<file path="src/rtl/mcu_el2_pkg.sv">
// Shared types and constants for the EL2 LSU store queue.
package mcu_el2_pkg;

    // Default queue geometry.
    localparam int STBUF_DEPTH  = 4;
    localparam int STBUF_ADDR_W = 32;

    // Pointer width: index bits plus one wrap bit for full/empty disambiguation.
    localparam int STBUF_PTR_W  = $clog2(STBUF_DEPTH) + 1;

    // One committed store. The address is kept word-aligned (bits [1:0] zero)
    // and sized for the widest supported address.
    typedef struct packed {
        logic                    valid;
        logic [STBUF_ADDR_W-1:0] addr;
        logic [31:0]             data;
        logic [3:0]              byteen;
    } mcu_el2_stbuf_entry_t;

endpackage

</file>
<file path="src/rtl/mcu_el2_lsu_stbuf_fwd.sv">
// Combinational store-to-load forwarding: youngest-first byte merge over the
// live entries of the store queue.
module mcu_el2_lsu_stbuf_fwd
    import mcu_el2_pkg::*;
#(
    parameter int DEPTH  = STBUF_DEPTH,
    parameter int ADDR_W = STBUF_ADDR_W,
    parameter int PTR_W  = $clog2(DEPTH) + 1
) (
    input  mcu_el2_stbuf_entry_t entries [DEPTH],
    input  logic [PTR_W-1:0]     rd_ptr,
    input  logic [PTR_W-1:0]     wr_ptr,
    input  logic [ADDR_W-3:0]    ld_word,
    input  logic [3:0]           ld_byteen,
    output logic [31:0]          fwddata,
    output logic [3:0]           fwdbyteen
);

    localparam int IDX_W = PTR_W - 1;

    logic [PTR_W-1:0]        count;
    logic [IDX_W-1:0]        age_idx [DEPTH];
    logic [STBUF_ADDR_W-1:0] ld_addr_aligned;

    assign count           = wr_ptr - rd_ptr;
    assign ld_addr_aligned = STBUF_ADDR_W'({ld_word, 2'b00});

    // Slot index of the i-th oldest entry, wrapping around the ring.
    always_comb begin
        for (int i = 0; i < DEPTH; i++) begin
            age_idx[i] = rd_ptr[IDX_W-1:0] + IDX_W'(i);
        end
    end

    // Walk oldest to youngest so the youngest hit on each byte wins.
    always_comb begin
        // NOTE: every output gets a default before the loop; without it a byte
        // with no hit would hold its old value and infer a latch.
        fwddata   = '0;
        fwdbyteen = '0;
        for (int i = 0; i < DEPTH; i++) begin
            if ((PTR_W'(i) < count) && entries[age_idx[i]].valid &&
                (entries[age_idx[i]].addr == ld_addr_aligned)) begin
                for (int b = 0; b < 4; b++) begin
                    if (ld_byteen[b] && entries[age_idx[i]].byteen[b]) begin
                        fwddata[8*b +: 8] = entries[age_idx[i]].data[8*b +: 8];
                        fwdbyteen[b]      = 1'b1;
                    end
                end
            end
        end
    end

endmodule

</file>
<file path="src/rtl/mcu_el2_lsu_store_queue.sv">
// In-order store queue between LSU r-stage commit and the DCCM write port.
// Drains one entry per DCCM acknowledge and forwards pending bytes to loads.
// ADDR_W must not exceed STBUF_ADDR_W.
module mcu_el2_lsu_store_queue
    import mcu_el2_pkg::*;
#(
    parameter int DEPTH  = STBUF_DEPTH,
    parameter int ADDR_W = STBUF_ADDR_W
) (
    input  logic              clk,
    input  logic              rst_l,
    input  logic              ldst_stbuf_reqvld_r,
    input  logic [ADDR_W-1:0] alloc_addr_r,
    input  logic [31:0]       alloc_data_r,
    input  logic [3:0]        alloc_byteen_r,
    input  logic              stbuf_ack_any,
    input  logic [ADDR_W-1:0] ld_addr_m,
    input  logic [3:0]        ld_byteen_m,
    output logic              stbuf_reqvld_any,
    output logic [ADDR_W-1:0] stbuf_addr_any,
    output logic [31:0]       stbuf_data_any,
    output logic [3:0]        stbuf_byteen_any,
    output logic              lsu_stbuf_empty_any,
    output logic              lsu_stbuf_full_any,
    output logic [31:0]       stbuf_fwddata_m,
    output logic [3:0]        stbuf_fwdbyteen_m
);

    localparam int PTR_W = $clog2(DEPTH) + 1;
    localparam int IDX_W = PTR_W - 1;

    logic [PTR_W-1:0]     wr_ptr, rd_ptr;
    logic [IDX_W-1:0]     wr_idx, rd_idx;
    logic [DEPTH-1:0]     valid_q;
    logic [ADDR_W-1:0]    addr_q   [DEPTH];
    logic [31:0]          data_q   [DEPTH];
    logic [3:0]           byteen_q [DEPTH];
    mcu_el2_stbuf_entry_t entries  [DEPTH];

    logic ptr_empty, ptr_full, head_valid, drain, alloc;
    logic unused_addr_lsbs;

    assign wr_idx     = wr_ptr[IDX_W-1:0];
    assign rd_idx     = rd_ptr[IDX_W-1:0];
    assign ptr_empty  = (wr_ptr == rd_ptr);
    assign ptr_full   = (wr_idx == rd_idx) && (wr_ptr[PTR_W-1] != rd_ptr[PTR_W-1]);
    assign head_valid = valid_q[rd_idx];

    // A same-cycle ack frees the head slot, so allocate is still legal when full.
    // An allocate into an empty queue is never acked in its own cycle.
    assign drain = stbuf_ack_any & head_valid;
    assign alloc = ldst_stbuf_reqvld_r & (~ptr_full | drain);

    // Byte-offset bits are ignored on both the store and load address.
    assign unused_addr_lsbs = ^{alloc_addr_r[1:0], ld_addr_m[1:0]};

    // Ring pointers: advance on accepted allocate and on drain.
    always_ff @(posedge clk or negedge rst_l) begin
        // NOTE: sequential state uses non-blocking assignment so every flop
        // samples pre-edge values regardless of block evaluation order.
        if (!rst_l) begin
            wr_ptr <= '0;
            rd_ptr <= '0;
        end else begin
            if (alloc) wr_ptr <= wr_ptr + 1'b1;
            if (drain) rd_ptr <= rd_ptr + 1'b1;
        end
    end

    // Valid bits: clear on drain, set on allocate. When full, both hit the
    // same slot; the later assignment (allocate) wins, keeping the slot live.
    always_ff @(posedge clk or negedge rst_l) begin
        if (!rst_l) begin
            valid_q <= '0;
        end else begin
            if (drain) valid_q[rd_idx] <= 1'b0;
            if (alloc) valid_q[wr_idx] <= 1'b1;
        end
    end

    // Entry payload: written only on accepted allocate.
    // NOTE: the payload array has no reset; every reader qualifies it with the
    // reset-cleared valid bits, so stale contents are never observed.
    always_ff @(posedge clk) begin
        if (alloc) begin
            addr_q[wr_idx]   <= {alloc_addr_r[ADDR_W-1:2], 2'b00};
            data_q[wr_idx]   <= alloc_data_r;
            byteen_q[wr_idx] <= alloc_byteen_r;
        end
    end

    // Packed view of the registered entries for the forwarding network.
    always_comb begin
        for (int i = 0; i < DEPTH; i++) begin
            entries[i] = '{valid:  valid_q[i],
                           addr:   STBUF_ADDR_W'(addr_q[i]),
                           data:   data_q[i],
                           byteen: byteen_q[i]};
        end
    end

    // Head outputs come straight from registers, gated by the head valid bit.
    assign stbuf_reqvld_any    = head_valid;
    assign stbuf_addr_any      = head_valid ? addr_q[rd_idx]   : '0;
    assign stbuf_data_any      = head_valid ? data_q[rd_idx]   : '0;
    assign stbuf_byteen_any    = head_valid ? byteen_q[rd_idx] : '0;
    assign lsu_stbuf_empty_any = ptr_empty & ~ldst_stbuf_reqvld_r;
    assign lsu_stbuf_full_any  = ptr_full;

    mcu_el2_lsu_stbuf_fwd #(
        .DEPTH  (DEPTH),
        .ADDR_W (ADDR_W),
        .PTR_W  (PTR_W)
    ) u_fwd (
        .entries   (entries),
        .rd_ptr    (rd_ptr),
        .wr_ptr    (wr_ptr),
        .ld_word   (ld_addr_m[ADDR_W-1:2]),
        .ld_byteen (ld_byteen_m),
        .fwddata   (stbuf_fwddata_m),
        .fwdbyteen (stbuf_fwdbyteen_m)
    );

endmodule

</file>
<file path="config.mk">
export PLATFORM = ihp-sg13g2
export DESIGN_NAME = mcu_el2_lsu_store_queue
export DESIGN_NICKNAME = d
export VERILOG_FILES = /design/src/rtl/mcu_el2_pkg.sv /design/src/rtl/mcu_el2_lsu_stbuf_fwd.sv /design/src/rtl/mcu_el2_lsu_store_queue.sv
export SDC_FILE = /design/constraint.sdc
export NUM_CORES = 1
export LEC_CHECK = 0
export ABC_AREA = 1
export BUFFER_PORTS_ARGS = -buffer_cell sg13g2_buf_2
export CAP_MARGIN = 20
export CORE_UTILIZATION = 40
export CTS_CLUSTER_DIAMETER = 150
export CTS_CLUSTER_SIZE = 6
export DETAILED_ROUTE_END_ITERATION = 7
export SLEW_MARGIN = 30
export SYNTH_ARGS = -nofsm -noshare
export SYNTH_HDL_FRONTEND = slang
export SYNTH_SLANG_ARGS = --single-unit
</file>
<file path="constraint.sdc">
create_clock -name clk -period 2.2 [get_ports clk]
set_input_delay 0.22 -clock clk [delete_from_list [all_inputs] [get_ports clk]]
set_output_delay 0.22 -clock clk [all_outputs]
set_load 0.01 [all_outputs]
</file>
==> flow_summary.toml, run 1 <==
[run_status]
run_status = "complete, but fails checks"
violations = "negative setup slack"

[power_and_ir_drop]
power_density_nw_per_um2 = 741
cellLeakagePower_nw = 3370
post-layout-total-power_w = 0.0364
vdd_drop_max_mv = 42.9

[setup_path]
timing.rr.start = "rd_ptr[0]"
crit_arrival_ns = 2.44
worstPathBufferInverterCount = 8
path_delay_family = "simple AND/OR/NAND/NOR gates"
critPathMostFrequentCell = "nand2_1"
crit_path_max_fanout = 8
setup.worst_path.class = "reg -> out"
rrSetupSlack_ns = 0.13
timing.reg2reg.worst_path_depth = 19
worstSetupStartpointType = "register"
slowest_stage = "dfrbpq_2"
setup.worst_path.start = "rd_ptr[0]"
worst_setup_path_end_kind = "output port"
crit_path_max_incr_delay_ns = 0.20
cp_cell_sequence = "buf_1 > xnor2_1 > buf_8 > buf_8 > buf_16 > nand2_1 > nand3_1 > nand2_1 > nor2_2 > nand2_2 > nor2_2 > nand3_1 > buf_4 > nor2_2 > buf_1 > nand2b_2 > buf_8 > nand3b_1 > nand2_1 > nand2_1 > nand2_2 > buf_2"
r2r_end = "addr_q[0][18]"
critPathRequiredTime_ns = 1.98

[floorplan]
die_x_microns = 350
placeableCoreArea_sq_um = 98800
ios = 215
tapcell.inserted = 0
die_area_sq_um = 123000
die_y_microns = 350
core.rowCount = 83
initial_utilization_pct = 40.3

[sta]
period_share_pct = 121
rsz0062_at_grt = "true"
timing.clock.skew_ns = 0.00725
tns_ns = -14.41
fin_hold_ws_ns = 0.147
setup_violations = 36
report.final.slew_viol_count = 0
maxSlewHeadroom_pct = 88.4
worst-slew-pin-transition_ns = 0.291
final-hold-violation-count = 0
layout_setup_ws_ns = -0.455
min_clock_period_post_route_ns = 2.66
fanout_violations = 0
max_clock_freq_ghz = 0.377

[detailed_routing]
route.vias.total = 22300
drt_iter0_markers = 1155
ant_nets = 0
drt-wirelength-per-cell_microns = 24.2
drt_first_pass_iters = 5
drt_wl_total_microns = 97600
vias_per_cell = 5.53
drc = 0

[final_layout]
final_layout_size_suffix_gt1_share_pct = 18.4
stdcell_area_sq_um = 49200
antenna-diode-count = 0
multiInputGateArea_sq_um = 21300
area_occupied_by_registers_sq_um = 13400
most-common-layout-cells = "nand2_1 (941), o21ai_1 (598), buf_1 (331)"
area.growth.synth_to_final_pct = 23.5
layout_nets = 4145
layout.cells.most_common = "nand2_1"
fillers = 6132

[cts]
clkLatencyLatePin_ns = 0.28
cts-buffers-inserted = 55
clk_root_buffer_cell = "buf_16"
htree_num_levels = 3
post_cts_hold_buffer_count = 0
cts_tree = "built"
clock_net_sink_count = 274
cts_buffer_depth = 3
cts.clk_slew.worst_paths_ns = 0.02

[global_routing]
grt_antenna_before_repair = 0
grt-ovfl-total = 0
via_count_of_the_first_global_routing_pass = 21500
groute.usage.overall_pct = 10.0
global_route_wire_length_before_repair_microns = 144000
grt_start_max_net_pins = 9

[place]
dp_area_sq_um = 44700
dp_hpwl_microns = 79300
gpl.final_weighted_congestion = 0.544
port_buffers = 208

[synthesis]
synthesis.area_per_instance_sq_um = 12.5
post-synth-top-area-cell = "dfrbpq_1"
yosys_warnings = 1
yosys_register_bits = 274
synth_top_area_share_pct = 33.7
yosys-top-cells-area = "dfrbpq_1 (34%), nand2_1 (18%), o21ai_1 (14%)"
synthesis.area_sq_um = 39800
synth.yosys.seq_area_share_pct = 33.7
dominantRegCellSynth = "dfrbpq_1"
synth_cells = 3185
synthDistinctLibCells = 39

[flow_run]
maxCapViolations = 0

[worst_hold_path]
min-delay-path-class = "in -> async"
per-layer routing:
layer | global-route usage (%) | up-vias | part of all wire, % | routed length (microns)
Metal1 | - | 11800 | - | -
Metal2 | 23.0 | 9976 | 50 | 48500
Metal3 | 17.1 | 490 | 46 | 45000
Metal4 | 0.453 | 10 | 4.1 | 3950
Metal5 | 0.0196 | - | 0.12 | 121
through the flow:
| stage | utilization [%] | worst slack (ns) | std cells |
|---|---|---|---|
| after floorplan | - | 0.249 | 3449 |
| final | 49.8 | -0.455 | 4038 |
| after global placement | 45.3 | -0.247 | 3937 |
| after global routing | 49.8 | -0.667 | 4038 |
| after detailed placement | 45.3 | -0.473 | 3940 |
| after CTS | 48.6 | -0.488 | 4014 |
sequential cells by signal (all words and copies together), names as in the netlist:
| register | cells |
|---|---|
| addr_q | 120 |
| rd_ptr | 3 |
| valid_q | 4 |
| wr_ptr | 3 |
| byteen_q | 16 |
| data_q | 128 |
power by group:
part	internal, W	switching (W)
logic	0.00850	0.0114
registers	0.00993	0.00106
clock network	0.00376	0.00175
total	0.0222	0.0142
synthesized netlist by cell type, types with 31 or more instances:
cell	count
nand2_1	994
o21ai_1	598
dfrbpq_1	274
inv_1	240
nor2_1	210
nand2b_1	117
a21oi_1	113
nand3_1	113
nand2_2	67
buf_8	66
buf_2	64
buf_1	63
mux2_1	38
xnor2_1	31
final cells by class:
class                      count  area share [%]
sequential                   274            27.3
inverter                     248            2.90
timing repair buffer         772            17.2
tie                          266            3.93
clock inverter                 1          0.0148
clock buffer                  57            5.26
multi-input combinational   2420            43.4
logic make-up after synthesis:
family | after synthesis | share of synthesized area [%]
and+or+nand+nor | 1614 | 32.3
buffers and inverters | 489 | 13.9
xor gates and xnor gates | 33 | 1.20
AOI/OAI and AO/OA | 735 | 17.1
other | 2 | 0.0365
DFF | 274 | 33.7
muxes | 38 | 1.73
timing repair:
action	in CTS	in global routing
pin swaps	21	68
setup buffers	17	26
resized for setup	110	185
setup endpoints to repair	371	264
worst max path at each step:
stage | cells past startpoint | end | slack, ns
final | 22 | stbuf_fwddata_m[1] | -0.46
after global routing | 23 | stbuf_fwddata_m[14] | -0.67
after CTS | 23 | stbuf_fwddata_m[14] | -0.49
after detailed placement | 22 | stbuf_fwddata_m[14] | -0.47
after global placement | 21 | stbuf_fwddata_m[14] | -0.25
after floorplan | 19 | stbuf_fwddata_m[7] | 0.25
worst register-to-register path, stage by stage (launching register included):
cell and delay (ns):
dfrbpq_2 0.20, buf_8 0.09, buf_16 0.08, buf_2 0.10, buf_4 0.11, nand2_1 0.05
o21ai_1 0.06, nand2b_1 0.11, nand2_2 0.08, buf_8 0.12, inv_4 0.06, nand2_2 0.07
nand2_1 0.05, nand2_2 0.07, inv_2 0.06, nand3_1 0.14, buf_4 0.14, buf_4 0.10
buf_2 0.13, o21ai_1 0.10
Note: power is estimated with default switching activity, not from simulation.
==> run 2: changes to the inputs <==
--- a/config.mk
+++ b/config.mk
@@ -5,7 +5,6 @@
 export SDC_FILE = /design/constraint.sdc
 export NUM_CORES = 1
 export LEC_CHECK = 0
-export ABC_AREA = 1
 export BUFFER_PORTS_ARGS = -buffer_cell sg13g2_buf_2
 export CAP_MARGIN = 20
 export CORE_UTILIZATION = 40
==> run 2 against run 1 <==
Against the previous run: the run still ends with negative setup slack unresolved; sequential power rose by 6%; final area rose by 8.1%; synthesized area rose by 7.8%; core utilization rose by 0.25 points; largest cell class unchanged; synthesized cell count fell by 19%; critical path type unchanged; largest power group unchanged; non-clock buffer count rose by 153; first-iteration DRC count rose by 30%; highest routed layer unchanged; critical path depth fell by 5; total power rose by 6.4%; cell count fell by 13%.
==> flow_summary.toml, run 2 <==
[run_status]
run_status = "complete, but fails checks"
violations = "negative setup slack"

[synthesis]
post-synth-top-area-cell = "dfrbpq_1"
synthMostInstantiatedCell = "mux2_1"
yosys_register_bits = 274
yosys-top-cells-area = "dfrbpq_1 (31%), mux2_1 (19%), buf_8 (4.2%)"
synth_cells = 2593
yosys_warnings = 1
synth.yosys.seq_area_share_pct = 31.3
synthesis.area_sq_um = 42900
netlist_top_cells_count = "mux2_1 (444), dfrbpq_1 (274), a21oi_1 (190), nand2_1 (184), and2_1 (149)"
synth_top_area_share_pct = 31.3
dominantRegCellSynth = "dfrbpq_1"
synthesis.area_per_instance_sq_um = 16.6
synthDistinctLibCells = 46

[floorplan]
tapcell.inserted = 0
die_area_sq_um = 131000
die_y_microns = 363
placeableCoreArea_sq_um = 106000
core.rowCount = 86
initial_utilization_pct = 40.4
ios = 215
die_x_microns = 363

[global_routing]
global_route_wire_length_before_repair_microns = 163000
grt_antenna_before_repair = 0
grt-ovfl-total = 0
via_count_of_the_first_global_routing_pass = 22200
grt_start_max_net_pins = 9
groute.usage.overall_pct = 10.7

[final_layout]
most-common-layout-cells = "mux2_1 (437), buf_1 (397), buf_2 (315)"
antenna-diode-count = 0
area.growth.synth_to_final_pct = 23.8
layout_nets = 3617
flip_flop_count_of_the_largest_register_all_copies_and_words_added = 128
final_layout_size_suffix_gt1_share_pct = 20.5
layout.cells.most_common = "mux2_1"
finish.utilization_pct = 50.0
biggestRegsByFlops = "data_q: 128 flops, addr_q: 120 flops, byteen_q: 16 flops"
largest_register = "data_q"

[detailed_routing]
drt_iter0_markers = 1500
ant_nets = 0
drt-wirelength-per-cell_microns = 31.8
vias_per_cell = 6.27
route.vias.total = 22000
drt_wl_total_microns = 112000
drc = 0
drt_first_pass_iters = 5

[setup_path]
r2r_end = "addr_q[0][20]"
rrSetupSlack_ns = 0.11
worstSetupStartpointType = "register"
crit_arrival_ns = 2.61
setup.worst_path.class = "reg -> out"
crit_path_max_fanout = 7
worst_setup_path_end_kind = "output port"
critPathRequiredTime_ns = 1.98
timing.reg2reg.worst_path_depth = 14
timing.rr.start = "rd_ptr[1]"

[worst_hold_path]
min-delay-path-class = "in -> async"

[power_and_ir_drop]
cellLeakagePower_nw = 3710
vdd_drop_max_mv = 18.5
power_density_nw_per_um2 = 729
post-layout-total-power_w = 0.0388

[place]
dp_hpwl_microns = 90900
port_buffers = 208
gpl.final_weighted_congestion = 0.584

[cts]
clk_root_buffer_cell = "buf_16"
cts-buffers-inserted = 55
cts_tree = "built"
cts_buffer_depth = 3
post_cts_hold_buffer_count = 0
cts.clk_slew.worst_paths_ns = 0.02
clkLatencyLatePin_ns = 0.29
clock_net_sink_count = 274
htree_num_levels = 3

[sta]
final-hold-violation-count = 0
worst-slew-pin-transition_ns = 0.316
setup_violations = 36
rsz0062_at_grt = "true"
maxSlewHeadroom_pct = 87.4
layout_setup_ws_ns = -0.635
fanout_violations = 0
min_clock_period_post_route_ns = 2.83
report.final.slew_viol_count = 0
period_share_pct = 129
timing.clock.skew_ns = 0.0108
max_clock_freq_ghz = 0.353

[flow_run]
maxCapViolations = 0
[run 2: power by group]
group          switching (W)  internal, W
sequential           0.00149       0.0103
clock                0.00177      0.00376
combinational         0.0102       0.0112
total                 0.0135       0.0253
[run 2: worst max-delay path by stage]
stage	start	to	slack, ns	depth (start not counted)
2_1_floorplan	rd_ptr[1]	stbuf_fwddata_m[30]	0.20	14
3_3_place_gp	rd_ptr[0]	stbuf_fwddata_m[27]	-0.53	16
3_5_place_dp	rd_ptr[0]	stbuf_fwddata_m[5]	-0.58	16
4_1_cts	rd_ptr[1]	stbuf_fwddata_m[5]	-0.70	17
5_1_grt	rd_ptr[1]	stbuf_fwddata_m[5]	-0.85	16
6_report	rd_ptr[0]	stbuf_fwddata_m[1]	-0.63	17
[run 2: repair_timing]
action                     4_1_cts  5_1_grt
gates resized for setup        187      113
setup buffers                   35       15
setup endpoints to repair      337      157
pin swaps                       87       73
gates cloned                     0        0
[run 2: per-layer routing]
metal	wire, microns	share of wire (%)	vias to the layer above	GRT usage [%]
Metal5	176	0.16	-	0
Metal4	5370	4.8	18	0.359
Metal3	50600	45	770	17.8
Metal2	55400	50	10100	25.4
Metal1	-	-	11100	-
[run 2: area by class of cell]
class	count	area (sq um)
fill	6147	53100
multi-input combinational	1943	24600
sequential	274	13400
timing repair buffer	925	10400
clock buffer	57	2590
tie	266	1930
inverter	44	258
clock inverter	1	7.26
[run 2: kinds of logic (layout without fill, tap and decap cells)]
| kind of cell | count (synthesis) | count (layout) | share of synthesized area (%) |
|---|---|---|---|
| simple gates | 889 | 889 | 18.8 |
| mux | 526 | 526 | 24.5 |
| compound gates | 441 | 441 | 10.2 |
| buf+inv | 374 | 1027 | 12.2 |
| flops | 274 | 274 | 31.3 |
| xor+xnor | 87 | 87 | 2.94 |
| other cells | 2 | 266 | 0.0338 |
[run 2: critical path: stages, from the launching register on]
cell      delay (ns)
dfrbpq_2        0.24
buf_8           0.12
buf_16          0.07
buf_8           0.07
mux4_1          0.23
xnor2_1         0.17
nor2b_2         0.07
nand4_1         0.26
buf_4           0.16
buf_8           0.07
nor2_2          0.12
buf_1           0.10
and4_1          0.18
buf_8           0.11
buf_2           0.08
o21ai_1         0.07
a22oi_1         0.10
buf_2           0.12
[run 2: stage by stage]
step | setup slack (ns) | instance area [sq um] | setup TNS (ns) | hold WS [ns] | cells
after floorplan | 0.196 | 44800 | 0 | 0.266 | 2857
after global placement | -0.533 | 48500 | -43.79 | 0.277 | 3404
after detailed placement | -0.580 | 48500 | -51.09 | 0.278 | 3406
after CTS | -0.705 | 52300 | -23.65 | 0.0872 | 3497
after global routing | -0.851 | 53100 | -28.55 | 0.0826 | 3510
final | -0.635 | 53100 | -21.43 | 0.132 | 3510
